File: src/rtl/dmem_arbiter_if.sv
// Bus bundle between the two requesters, the dmem_arbiter and the data memory.
//   p0_*/p1_* : req/we/addr/wdata toward the arbiter, ack/err/rdata back to each requester
//   mem_*     : address, write data, ReadWrite strobe and combinational read data of the memory
//   busy      : arbiter is not idle
//   grant_id  : port owning the current or last transaction
// Modport slave is the arbiter side; modport master is the requester/memory side.
interface dmem_arbiter_if #(
  parameter int unsigned DATA_W = 32
);
  logic              p0_req;
  logic              p0_we;
  logic [31:0]       p0_addr;
  logic [DATA_W-1:0] p0_wdata;
  logic              p0_ack;
  logic              p0_err;
  logic [DATA_W-1:0] p0_rdata;

  logic              p1_req;
  logic              p1_we;
  logic [31:0]       p1_addr;
  logic [DATA_W-1:0] p1_wdata;
  logic              p1_ack;
  logic              p1_err;
  logic [DATA_W-1:0] p1_rdata;

  logic [31:0]       mem_addr;
  logic [DATA_W-1:0] mem_datain;
  logic              mem_rw;
  logic [DATA_W-1:0] mem_dataout;

  logic              busy;
  logic              grant_id;

  modport slave (
    input  p0_req, p0_we, p0_addr, p0_wdata,
    input  p1_req, p1_we, p1_addr, p1_wdata,
    input  mem_dataout,
    output p0_ack, p0_err, p0_rdata,
    output p1_ack, p1_err, p1_rdata,
    output mem_addr, mem_datain, mem_rw,
    output busy, grant_id
  );

  modport master (
    output p0_req, p0_we, p0_addr, p0_wdata,
    output p1_req, p1_we, p1_addr, p1_wdata,
    output mem_dataout,
    input  p0_ack, p0_err, p0_rdata,
    input  p1_ack, p1_err, p1_rdata,
    input  mem_addr, mem_datain, mem_rw,
    input  busy, grant_id
  );
endinterface

File: src/rtl/dmem_arbiter.sv
// Two-port arbiter/sequencer in front of a single-port data memory.
// Requests are sampled only in idle, serialised as Idle -> Access -> Done, with round-robin
// tie-break when both ports request. Each transaction ends in a one-cycle ack to the winner,
// with err flagging misaligned or out-of-range addresses (such writes never reach memory).
// Ports:
//   Clock : system clock, all state on posedge
//   Reset : synchronous, active-high
//   bus   : dmem_arbiter_if slave modport (both request ports, memory port, busy, grant_id)
module dmem_arbiter #(
  parameter int unsigned DEPTH_BITS = 5,
  parameter int unsigned DATA_W     = 32
) (
  input logic           Clock,
  input logic           Reset,
  dmem_arbiter_if.slave bus
);

  typedef enum logic [1:0] {StIdle, StAccess, StDone} state_e;

  state_e            state_q, state_d;
  logic              last_grant_q, last_grant_d;
  logic              grant_q, grant_d;
  logic              we_q, we_d;
  logic [31:0]       addr_q, addr_d;
  logic [DATA_W-1:0] wdata_q, wdata_d;
  logic              err_q, err_d;
  logic [DATA_W-1:0] rdata0_q, rdata0_d;
  logic [DATA_W-1:0] rdata1_q, rdata1_d;

  logic              win;
  logic              err0, err1;

  // Misaligned, or any bit above the word index set.
  function automatic logic addr_err(input logic [31:0] a);
    return (a[1:0] != 2'b00) || (a[31:DEPTH_BITS+2] != '0);
  endfunction

  assign err0 = addr_err(bus.p0_addr);
  assign err1 = addr_err(bus.p1_addr);

  always_comb begin
    state_d      = state_q;
    last_grant_d = last_grant_q;
    grant_d      = grant_q;
    we_d         = we_q;
    addr_d       = addr_q;
    wdata_d      = wdata_q;
    err_d        = err_q;
    rdata0_d     = rdata0_q;
    rdata1_d     = rdata1_q;
    win          = 1'b0;

    unique case (state_q)
      StIdle: begin
        if (bus.p0_req || bus.p1_req) begin
          // Contention goes to the port that did not win last time.
          if (bus.p0_req && bus.p1_req) win = ~last_grant_q;
          else                          win = bus.p1_req;
          grant_d      = win;
          last_grant_d = win;
          we_d         = win ? bus.p1_we    : bus.p0_we;
          addr_d       = win ? bus.p1_addr  : bus.p0_addr;
          wdata_d      = win ? bus.p1_wdata : bus.p0_wdata;
          err_d        = win ? err1         : err0;
          state_d      = StAccess;
        end
      end
      StAccess: begin
        if (!we_q) begin
          if (grant_q) rdata1_d = err_q ? '0 : bus.mem_dataout;
          else         rdata0_d = err_q ? '0 : bus.mem_dataout;
        end
        state_d = StDone;
      end
      StDone: state_d = StIdle;
      default: state_d = StIdle;
    endcase
  end

  always_ff @(posedge Clock) begin
    if (Reset) begin
      state_q      <= StIdle;
      last_grant_q <= 1'b1;
      grant_q      <= 1'b0;
      we_q         <= 1'b0;
      addr_q       <= '0;
      wdata_q      <= '0;
      err_q        <= 1'b0;
      rdata0_q     <= '0;
      rdata1_q     <= '0;
    end else begin
      state_q      <= state_d;
      last_grant_q <= last_grant_d;
      grant_q      <= grant_d;
      we_q         <= we_d;
      addr_q       <= addr_d;
      wdata_q      <= wdata_d;
      err_q        <= err_d;
      rdata0_q     <= rdata0_d;
      rdata1_q     <= rdata1_d;
    end
  end

  // Reset gates the strobe combinationally so a write caught mid-access never commits.
  assign bus.mem_rw     = (state_q == StAccess) && we_q && !err_q && !Reset;
  assign bus.mem_addr   = addr_q;
  assign bus.mem_datain = wdata_q;

  assign bus.p0_ack   = (state_q == StDone) && !grant_q;
  assign bus.p1_ack   = (state_q == StDone) &&  grant_q;
  assign bus.p0_err   = (state_q == StDone) && !grant_q && err_q;
  assign bus.p1_err   = (state_q == StDone) &&  grant_q && err_q;
  assign bus.p0_rdata = rdata0_q;
  assign bus.p1_rdata = rdata1_q;
  assign bus.busy     = (state_q != StIdle);
  assign bus.grant_id = grant_q;

endmodule

File: src/flat_wrapper.sv
// flat-port wrapper written by rule: the top's interface ports become plain ports
module dmem_arbiter_flat 
#(
  parameter int unsigned DEPTH_BITS = 5,
  parameter int unsigned DATA_W     = 32
)
  (Clock, Reset, bus_p0_req, bus_p0_we, bus_p0_addr, bus_p0_wdata, bus_p1_req, bus_p1_we, bus_p1_addr, bus_p1_wdata, bus_mem_dataout, bus_p0_ack, bus_p0_err, bus_p0_rdata, bus_p1_ack, bus_p1_err, bus_p1_rdata, bus_mem_addr, bus_mem_datain, bus_mem_rw, bus_busy, bus_grant_id);
  dmem_arbiter_if #(.DATA_W(DATA_W)) bus_i ();
  input logic Clock;
  input logic Reset;
  input wire logic [$bits(bus_i.p0_req)-1:0] bus_p0_req;
  input wire logic [$bits(bus_i.p0_we)-1:0] bus_p0_we;
  input wire logic [$bits(bus_i.p0_addr)-1:0] bus_p0_addr;
  input wire logic [$bits(bus_i.p0_wdata)-1:0] bus_p0_wdata;
  input wire logic [$bits(bus_i.p1_req)-1:0] bus_p1_req;
  input wire logic [$bits(bus_i.p1_we)-1:0] bus_p1_we;
  input wire logic [$bits(bus_i.p1_addr)-1:0] bus_p1_addr;
  input wire logic [$bits(bus_i.p1_wdata)-1:0] bus_p1_wdata;
  input wire logic [$bits(bus_i.mem_dataout)-1:0] bus_mem_dataout;
  output wire logic [$bits(bus_i.p0_ack)-1:0] bus_p0_ack;
  output wire logic [$bits(bus_i.p0_err)-1:0] bus_p0_err;
  output wire logic [$bits(bus_i.p0_rdata)-1:0] bus_p0_rdata;
  output wire logic [$bits(bus_i.p1_ack)-1:0] bus_p1_ack;
  output wire logic [$bits(bus_i.p1_err)-1:0] bus_p1_err;
  output wire logic [$bits(bus_i.p1_rdata)-1:0] bus_p1_rdata;
  output wire logic [$bits(bus_i.mem_addr)-1:0] bus_mem_addr;
  output wire logic [$bits(bus_i.mem_datain)-1:0] bus_mem_datain;
  output wire logic [$bits(bus_i.mem_rw)-1:0] bus_mem_rw;
  output wire logic [$bits(bus_i.busy)-1:0] bus_busy;
  output wire logic [$bits(bus_i.grant_id)-1:0] bus_grant_id;
  assign bus_i.p0_req = bus_p0_req;
  assign bus_i.p0_we = bus_p0_we;
  assign bus_i.p0_addr = bus_p0_addr;
  assign bus_i.p0_wdata = bus_p0_wdata;
  assign bus_i.p1_req = bus_p1_req;
  assign bus_i.p1_we = bus_p1_we;
  assign bus_i.p1_addr = bus_p1_addr;
  assign bus_i.p1_wdata = bus_p1_wdata;
  assign bus_i.mem_dataout = bus_mem_dataout;
  assign bus_p0_ack = bus_i.p0_ack;
  assign bus_p0_err = bus_i.p0_err;
  assign bus_p0_rdata = bus_i.p0_rdata;
  assign bus_p1_ack = bus_i.p1_ack;
  assign bus_p1_err = bus_i.p1_err;
  assign bus_p1_rdata = bus_i.p1_rdata;
  assign bus_mem_addr = bus_i.mem_addr;
  assign bus_mem_datain = bus_i.mem_datain;
  assign bus_mem_rw = bus_i.mem_rw;
  assign bus_busy = bus_i.busy;
  assign bus_grant_id = bus_i.grant_id;
  dmem_arbiter #(.DEPTH_BITS(DEPTH_BITS), .DATA_W(DATA_W)) u_core (.Clock(Clock), .Reset(Reset), .bus(bus_i));
endmodule
File: config.mk
export PLATFORM = asap7
export DESIGN_NAME = dmem_arbiter_flat
export DESIGN_NICKNAME = d
export VERILOG_FILES = /design/src/rtl/dmem_arbiter_if.sv /design/src/rtl/dmem_arbiter.sv /design/src/flat_wrapper.sv
export SDC_FILE = /design/constraint.sdc
export NUM_CORES = 1
export LEC_CHECK = 0
export BUFFER_PORTS_ARGS = -buffer_cell BUFx2_ASAP7_75t_R
export CAP_MARGIN = 0
export CORE_UTILIZATION = 45
export CORNER = TC
export DETAILED_ROUTE_END_ITERATION = 10
export GPL_TIMING_DRIVEN = 0
export PLACE_DENSITY = 0.82
export SLEW_MARGIN = 25
export SYNTH_ARGS = -nofsm -noshare
export SYNTH_HDL_FRONTEND = slang
export SYNTH_SLANG_ARGS = --single-unit
export TNS_END_PERCENT = 20
File: constraint.sdc
# times in ps, capacitances in fF
create_clock -name Clock -period 280 [get_ports Clock]
set_clock_uncertainty 15 [all_clocks]
set_input_delay 56 -clock Clock [delete_from_list [all_inputs] [get_ports Clock]]
set_output_delay 56 -clock Clock [all_outputs]
set_load 2 [all_outputs]
==> run_results.csv, run 1 <==
group,metric,value,unit
sta,max_freq,3.228,GHz
pwr,power_density,13750,nW/um2
detailed_routing,ant_nets,0,
floorplanning,rows,53,
worst_setup_path,max_stage_delay,67,ps
worst_setup_path,critPathCaptureType,"output port",
placed_design,post-place-ws,-21.49,ps
synth,yosysUniqueCellTypes,21,
cts,path_clk_slew,15,ps
cts,insertion_delay,83,ps
placed_design,place_inst,1227,
synth,synth-xor-area-share,0,%
synth,synth-seq-area-share,41.22,%
job,maxCapViolCount,0,
layout,final_common_cell,"BUFx2",
worst_setup_path,arrival,239,ps
sta,period_share,110.6,%
placed_design,gp_congestion,0.5844,
synth,synthCells,821,
sta,maxSlewHeadroom,81.16,%
pwr,peakVddDrop,3.993,mV
worst_setup_path,cp_slowest_cell,"DFFHQNx1",
placed_design,port_buffers,300,
grt,grt_max_degree,17,
detailed_routing,dr.pass1.iters,4,
floorplanning,die_area,272.7,um2
synth,synthSimpleGateAreaFrac,26.66,%
synth,synth.net_count,987,
hold_path,holdCritPathClass,"in2reg",
detailed_routing,vias,8345,
layout,area_growth,37.24,%
worst_setup_path,crit_type,"reg2out",
detailed_routing,viasPerCell,6.419,
floorplanning,design.portCount,301,
sta,period_needed,309.8,ps
synth,synth_warnings,1,
worst_setup_path,required,209,ps
sta,rsz0062_at_grt,"yes",
synth,synth_comb_area_leader,"simple AND/OR/NAND/NOR gates",
sta,layout_setup_ws,-29.76,ps
layout,fin_util,62.81,%
synth,synth-adder-area-share,0,%
layout,regArea,39.07,um2
detailed_routing,drt_iter0_markers,117,
cts,cts_sinks,134,
detailed_routing,remaining_drc_errors,0,
grt,overflow,0,
layout,num-nets-final,1348,
cts,tritoncts,"done",
layout,diodes,0,
synth,synthesis.area_per_instance,0.1155,um2
layout,drive_gt1_share,48.07,%
sta,hold_viol_final,0,
grt,grtUsageTotal,11.70,%
grt,grt_pass1_vias,8170,
floorplanning,start_util,45.77,%
sta,slew_viol_final,0,
worst_setup_path,cp_max_fo,6,
cts,h-tree-depth,4,
cts,cts_made_buffers,17,
status,status,"complete, but fails checks",
worst_setup_path,worst_setup_path_start_kind,"register",
layout,final_cell_mix,"BUFx2, INVx1, DFFHQNx1",
pwr,p_leak,0.1209,uW
worst_setup_path,cpMostUsedCell,"AND3x1",
detailed_routing,routedWlPerCell,2.028,um
synth,synth_compound_area_share,20.81,%
status,violations,"negative setup slack",
cts,root_buffer,"BUFx4",
layout,fill_cells,1070,
sta,tightestPinTransition,60.28,ps
worst_setup_path,cpLargestDelayFamily,"flip-flops",
cts,cts_buffer_depth,2,
synth,mappedNetlistArea,94.79,um2
layout,multi_input_comb_area,45.11,um2
worst_setup_path,crit_chain,"INVx1 -> AND3x1 -> AND3x1 -> BUFx3",
detailed_routing,drt_wl_total,2636,um
grt,grt_first_pass_wirelength,4008,um
sta,finalSetupViolations,5,
synth,ys_ff_latch,134,
pwr,power,1789,uW
floorplanning,die_x,16.51,um
worst_setup_path,crit_buf_inv,2,
floorplanning,die_y,16.51,um
floorplanning,core-area,207.1,um2
placed_design,hpwl,2116,um
layout,stdcell_count,1300,
==> worst paths after layout <==
check             slack, ps              startpoint  cells past startpoint                endpoint
hold reg to reg          50  u_core.bus.p0_rdata[4]                      2  u_core.bus.p0_rdata[4]
setup / recovery        -30       u_core.state_q[0]                      4              bus_mem_rw
setup reg to reg          5       u_core.state_q[0]                      6  u_core.bus.p0_rdata[0]
hold / removal            7                   Reset                      4       u_core.state_q[0]
==> worst reg2reg max path, stage by stage (launching register included) <==
cell      delay, ps
DFFHQNx1         67
BUFx3            29
OR4x1            37
BUFx2            35
BUFx3            37
NAND2x1          15
AND3x1           26
==> state kept, by name (all words and copies together), names as in the netlist <==
register               flops
u_core.bus.mem_datain     32
u_core.bus.grant_id        1
u_core.we_q                1
u_core.bus.p0_rdata       32
u_core.err_q               1
u_core.last_grant_q        1
u_core.bus.mem_addr       32
u_core.bus.p1_rdata       32
u_core.state_q             2
==> Yosys cell counts <==
| cell type | count | area share, % |
|---|---|---|
| AND2x2 | 68 | 6.3 |
| AND3x1 | 68 | 6.3 |
| AO21x1 | 129 | 12 |
| AO221x1 | 1 | 0.15 |
| AO32x1 | 1 | 0.12 |
| BUFx2 | 60 | 4.6 |
| BUFx3 | 1 | 0.092 |
| BUFx4 | 1 | 0.11 |
| BUFx4f | 1 | 0.12 |
| DFFHQNx1 | 134 | 41 |
| INVx1 | 138 | 6.4 |
| NAND2x1 | 131 | 12 |
| NOR2x1 | 1 | 0.092 |
| OA211x2 | 66 | 8.1 |
| OA21x2 | 1 | 0.11 |
| OA33x2 | 1 | 0.15 |
| OAI21x1 | 2 | 0.25 |
| OR3x1 | 1 | 0.092 |
| OR4x1 | 10 | 1.1 |
| OR5x1 | 5 | 0.62 |
| OR5x2 | 1 | 0.14 |
==> per-stage QoR <==
step | TNS (ps) | instance area, um2 | hold WS, ps
6_report | -93.46 | 130.1 | 6.814
5_1_grt | -220.3 | 130.1 | 2.387
4_1_cts | -116.6 | 128.8 | 0.4875
3_5_place_dp | -552.8 | 119.7 | 49.95
3_3_place_gp | -487.7 | 119.7 | 49.69
2_1_floorplan | 0 | 94.78 | 38.41
==> per-layer routing <==
layer	vias up	wire length [um]	global-route usage [%]
M7	-	0	0
M6	0	0	0
M5	0	103	2.948
M4	130	468	8.838
M3	640	1201	22.93
M2	4198	862	22.76
M1	3377	-	-
==> timing repair <==
action | CTS | global route
pin swaps | 1 | 1
cloned | 0 | 1
gates resized for setup | 7 | 31
setup buffers | 2 | 4
hold buffers | 34 | 1
endpoints found under the hold margin | 66 | 1
setup endpoints to repair | 6 | 64
==> layout make-up <==
class,count,area share [%]
multi-input cells,487,34.68
flip-flops and latches,134,30.04
repair buffers,341,19.27
inverters,138,4.663
clock buffers,26,4.517
plain buffers,63,4.113
well taps,106,2.376
clock inverters,5,0.3475
==> where the power goes <==
group	total [uW]	switching [uW]	internal [uW]
sequential	683	37.7	645
combinational	416	201	215
clock	690	240	450
total	1790	479	1310
==> cells by family after synthesis <==
family,Yosys count
AND/OR/NAND/NOR,285
buffers and inverters,201
flip-flops,134
AO/OA/AOI/OAI,201
Note: power is estimated with default switching activity, not from simulation.
==> run 2: changes to the inputs <==
--- a/config.mk
+++ b/config.mk
@@ -5,6 +5,7 @@
 export SDC_FILE = /design/constraint.sdc
 export NUM_CORES = 1
 export LEC_CHECK = 0
+export ABC_AREA = 1
 export BUFFER_PORTS_ARGS = -buffer_cell BUFx2_ASAP7_75t_R
 export CAP_MARGIN = 0
 export CORE_UTILIZATION = 45
==> constraint.sdc (replaced) <==
# times in ps, capacitances in fF
create_clock -name Clock -period 249 [get_ports Clock]
set_clock_uncertainty 15 [all_clocks]
set_input_delay 49.8 -clock Clock [delete_from_list [all_inputs] [get_ports Clock]]
set_output_delay 49.8 -clock Clock [all_outputs]
set_load 2 [all_outputs]
==> run_results.csv, run 2 <==
group,metric,value,unit
status,status,"complete, but fails checks",
status,violations,"negative setup slack",
grt,grt_first_pass_wirelength,4274,um
detailed_routing,ant_nets,0,
floorplanning,rows,53,
cts,h-tree-depth,4,
synth,synthTopCellsByCount,"OA21x2, INVx1, DFFHQNx1",
layout,fill_cells,1012,
layout,area_growth,45.68,%
sta,tightestPinTransition,60.16,ps
worst_setup_path,timing.rr.start,"u_core.state_q[1]",
sta,period_share,120.8,%
job,maxCapViolCount,0,
layout,final_cell_mix,"BUFx2, OA21x2, INVx1",
detailed_routing,drt_wl_total,2776,um
synth,yosysMostFrequentCell,"OA21x2",
synth,synthArstFlopShare,0,%
sta,slew_viol_final,0,
synth,synth_warnings,1,
worst_setup_path,worst_setup_path_start_kind,"register",
floorplanning,design.portCount,301,
layout,num-nets-final,1432,
sta,period_needed,300.7,ps
floorplanning,die_x,16.59,um
layout,drive_gt1_share,64.66,%
detailed_routing,viasPerCell,6.326,
hold_path,hold_path.startpoint,"bus_p1_wdata[5]",
cts,cts_made_buffers,17,
synth,ys_ff_latch,134,
synth,synth_top_area_share,40.80,%
detailed_routing,vias,8761,
cts,cts_sinks,134,
cts,path_clk_slew,17,ps
worst_setup_path,required,184,ps
worst_setup_path,cp_max_fo,3,
detailed_routing,drt_iter0_markers,153,
sta,holdWs,4.668,ps
pwr,power_density,14690,nW/um2
synth,synthesis.area_per_instance,0.1168,um2
grt,overflow,0,
synth,yosysUniqueCellTypes,16,
sta,rsz0062_at_grt,"yes",
detailed_routing,remaining_drc_errors,0,
placed_design,hpwl,2064,um
layout,stdcell_count,1385,
worst_setup_path,arrival,236,ps
grt,m3_usage,23.25,%
sta,final.setup.tns,-2203,ps
layout,final_common_cell,"BUFx2",
layout,diodes,0,
floorplanning,die_area,275.2,um2
detailed_routing,routedWlPerCell,2.004,um
cts,cts_buffer_depth,2,
grt,top_usage_layer,"M2",
placed_design,place_inst,1226,
sta,maxSlewHeadroom,81.20,%
layout,multi_input_comb_area,46.52,um2
worst_setup_path,crit_type,"reg2out",
worst_setup_path,crit_start,"u_core.state_q[0]",
synth,synthCells,820,
grt,grt_use_m4,7.091,%
synth,synth.net_count,986,
detailed_routing,dr.pass1.iters,4,
worst_setup_path,critPathCaptureType,"output port",
floorplanning,die_y,16.59,um
synth,yosysTopAreaCell,"DFFHQNx1",
placed_design,post-place-ws,-51.30,ps
placed_design,gp_congestion,0.5819,
grt,grt_pass1_vias,8606,
synth,synth.area.top_cells,"DFFHQNx1, OA21x2, AO21x1",
layout,regArea,39.09,um2
cts,insertion_delay,83,ps
pwr,p_leak,0.1362,uW
synth,yosys_most_used_dff,"DFFHQNx1",
sta,max_freq,3.325,GHz
sta,layout_setup_ws,-51.71,ps
pwr,peakVddDrop,5.087,mV
cts,root_buffer,"BUFx4",
placed_design,port_buffers,300,
synth,mappedNetlistArea,95.78,um2
grt,grt_max_degree,17,
sta,finalSetupViolations,101,
floorplanning,start_util,46.08,%
synth,synth-seq-area-share,40.80,%
grt,m2_usage,24.86,%
hold_path,holdCritPathClass,"in2reg",
grt,grtUsageTotal,12.11,%
floorplanning,core-area,207.9,um2
sta,hold_viol_final,0,
cts,tritoncts,"done",
[run 2: worst paths after layout]
kind	end	slack, ps	cells past startpoint
worst max-delay path	bus_mem_rw	-52	4
worst min-delay path	u_core.bus.mem_datain[5]	5	4
worst max register to register	u_core.bus.mem_datain[24]	-40	9
worst min register to register	u_core.state_q[1]	51	1
[run 2: kinds of logic (layout without fill, tap and decap cells)]
logic type	after synthesis	after routing	synth area share, %
and+or+nand+nor	159	159	14.89
DFF	134	134	40.80
buffers and inverters	197	656	11.05
AOI/OAI and AO/OA	330	330	33.26
[run 2: worst max-delay path, stage by stage (launching register included)]
cell	delay, ps
DFFHQNx1	59
INVx1	18
AND3x1	29
AND3x1	25
BUFx3	20
[run 2: timing repair]
item | CTS | global route
cloned | 5 | 0
pin swaps | 3 | 3
gates resized for setup | 50 | 16
hold buffers | 99 | 10
setup buffers | 13 | 1
endpoints found under the hold margin | 131 | 6
endpoints found under the setup margin | 131 | 134
[run 2: final cells by class]
cell class	instances	area share (%)
Buffer	56	3.730
Clock buffer	20	3.187
Clock inverter	12	1.923
Inverter	140	4.420
Multi-Input combinational cell	489	33.34
Sequential cell	134	28.01
Tap cell	106	2.215
Timing Repair Buffer	428	23.17
[run 2: metrics by stage]
| stage | utilization [%] | power [uW] | instance area [um2] |
|---|---|---|---|
| global placement | 58.09 | 1271 | 120.8 |
| CTS | 66.44 | 2046 | 138.1 |
| detailed placement | 58.09 | 1275 | 120.8 |
| finish | 67.12 | 2050 | 139.5 |
| global route | 67.12 | 2103 | 139.5 |
| floorplan | - | 1121 | 95.79 |
[run 2: where the power goes]
| part | switching (uW) | total, uW | leakage, uW | internal (uW) |
|---|---|---|---|---|
| clock network | 317 | 730 | 0.00859 | 413 |
| registers | 17.4 | 742 | 0.0301 | 724 |
| logic | 256 | 578 | 0.0975 | 322 |
[run 2: routing by layer]
layer	part of all wire [%]	up-vias	wire (um)
M7	0	-	0
M4	16	141	442
M2	34	4401	952
M6	0	2	0
M1	-	3506	-
M5	4.7	2	131
M3	45	709	1249
==> run 3: changes to the inputs <==
--- a/config.mk
+++ b/config.mk
@@ -8,11 +8,11 @@
 export ABC_AREA = 1
 export BUFFER_PORTS_ARGS = -buffer_cell BUFx2_ASAP7_75t_R
 export CAP_MARGIN = 0
-export CORE_UTILIZATION = 45
+export CORE_UTILIZATION = 40
 export CORNER = TC
 export DETAILED_ROUTE_END_ITERATION = 10
 export GPL_TIMING_DRIVEN = 0
-export PLACE_DENSITY = 0.82
+export PLACE_DENSITY = 0.72
 export SLEW_MARGIN = 25
 export SYNTH_ARGS = -nofsm -noshare
 export SYNTH_HDL_FRONTEND = slang
==> constraint.sdc (replaced) <==
# times in ps, capacitances in fF
create_clock -name Clock -period 335 [get_ports Clock]
set_clock_uncertainty 15 [all_clocks]
set_input_delay 67 -clock Clock [delete_from_list [all_inputs] [get_ports Clock]]
set_output_delay 67 -clock Clock [all_outputs]
set_load 2 [all_outputs]
==> run_results.csv, run 3 (same netlist as run 2, synthesis figures left out) <==
group,metric,value,unit
cts,tritoncts,"done",
floorplanning,design.portCount,301,
grt,overflow,0,
layout,num-nets-final,1320,
worst_setup_path,rr_worst_depth,8,
detailed_routing,viasPerCell,6.319,
detailed_routing,routed-wl-m3,1128,um
worst_setup_path,crit_chain,"INVx1 -> AND2x2 -> BUFx2",
detailed_routing,dr.pass1.iters,3,
sta,rsz0062_at_grt,"yes",
sta,max_freq,3.041,GHz
detailed_routing,drt_iter0_markers,109,
worst_setup_path,cpLargestDelayFamily,"flip-flops",
grt,grt_first_pass_wirelength,3935,um
cts,root_buffer,"BUFx4",
sta,layout_setup_ws,6.141,ps
detailed_routing,ant_nets,0,
cts,cts_made_buffers,17,
floorplanning,rows,57,
sta,period_needed,328.9,ps
cts,path_clk_slew,19,ps
layout,stdcell_area,129.8,um2
sta,finalSetupViolations,0,
placed_design,post-place-ws,10.18,ps
grt,grtUsageTotal,10.26,%
detailed_routing,wl_m4,436,um
sta,tightestPinTransition,74.38,ps
floorplanning,core-area,237.7,um2
detailed_routing,vias,8094,
placed_design,hpwl,2096,um
worst_setup_path,cp_slowest_cell,"DFFHQNx2",
detailed_routing,drt_wl_total,2628,um
placed_design,port_buffers,300,
floorplanning,die_x,17.47,um
worst_setup_path,critPathCaptureType,"output port",
sta,slew_viol_final,0,
worst_setup_path,cp_max_fo,17,
detailed_routing,routedWlPerCell,2.052,um
floorplanning,die_y,17.47,um
hold_path,min_path_cells,3,
placed_design,placed_area,121.0,um2
sta,hold_viol_final,0,
pwr,peakVddDrop,3.714,mV
worst_setup_path,crit_cells,3,
pwr,power,1481,uW
pwr,power_density,11410,nW/um2
cts,cts_buffer_depth,2,
worst_setup_path,crit_buf_inv,2,
layout,area_growth,35.56,%
worst_setup_path,max_stage_delay,90,ps
detailed_routing,drt-m2-wl,963,um
floorplanning,start_util,40.30,%
hold_path,holdCritPathClass,"in2reg",
detailed_routing,remaining_drc_errors,0,
status,status,"finished, final reports clean",
layout,drive_gt1_share,60.93,%
cts,h-tree-depth,4,
layout,final_cell_mix,"BUFx2, OA21x2, INVx1",
worst_setup_path,required,253,ps
cts,insertion_delay,84,ps
floorplanning,die_area,305.3,um2
worst_setup_path,arrival,247,ps
pwr,p_leak,0.1230,uW
layout,final_common_cell,"BUFx2",
worst_setup_path,worst_setup_path_start_kind,"register",
worst_setup_path,crit_type,"reg2out",
cts,cts_sinks,134,
sta,maxSlewHeadroom,76.76,%
sta,period_share,98.17,%
grt,grt_max_degree,18,
layout,diodes,0,
grt,grt_pass1_vias,7725,
job,maxCapViolCount,0,
placed_design,gp_congestion,0.5693,
run 3: changes by cell type in the layout (fill, tap and decap cells not counted), sizes merged:
| cell | change |
|---|---|
| CKINVDC | +3 |
| BUF | -113 |
| INV | -2 |
run 3: final timing paths:
path                     startpoint  slack [ps]                        end
setup reg to reg  u_core.state_q[0]          29     u_core.bus.mem_addr[8]
hold / removal     bus_p0_wdata[12]           3  u_core.bus.mem_datain[12]
setup / recovery       u_core.err_q           6                 bus_p0_err
hold reg to reg   u_core.state_q[0]          52          u_core.state_q[1]
run 3: power breakdown:
part / internal [uW] / switching, uW
combinational: 206 / 177
clock: 299 / 248
sequential: 538 / 14.1
run 3: stage by stage:
stage	util [%]	hold WS (ps)	instances	TNS (ps)
final	54.63	2.850	1281	0
after global routing	54.63	0.04213	1281	-6.217
after CTS	54.15	0.4894	1266	0
after detailed placement	50.90	60.75	1234	0
after global placement	50.90	59.40	1234	0
after floorplan	-	56.73	820	0
run 3: layout make-up:
| class | instances | area [um2] |
|---|---|---|
| Buffer | 56 | 4.374 |
| Clock buffer | 19 | 4.243 |
| Clock inverter | 13 | 3.455 |
| Fill cell | 1306 | 107.8 |
| Inverter | 140 | 6.138 |
| Multi-Input combinational cell | 489 | 46.12 |
| Sequential cell | 134 | 39.09 |
| Tap cell | 114 | 3.324 |
| Timing Repair Buffer | 316 | 23.09 |
run 3: tightest hold or removal path: cells and delay by family:
kind | cells | cell delay [ps]
simple gates | 1 | 18
buf+inv | 1 | 15
compound gates | 1 | 19
run 3: routing by layer:
layer  track usage (%)  vias to the layer above  share of wire (%)
M7                   0                        -                  0
M3               18.90                      584                 43
M4               7.882                      136                 17
M2               21.27                     4092                 37
M5               2.653                        0                3.8
M1                   -                     3282                  -
M6                   0                        0                  0
run 3: what timing repair did:
| item | CTS | global route |
|---|---|---|
| setup buffers | 0 | 2 |
| endpoints found under the setup margin | 3 | 3 |
| hold buffers | 1 | 13 |
| pin swaps | 0 | 3 |
| resized for setup | 2 | 1 |
| hold endpoints to repair | 2 | 13 |
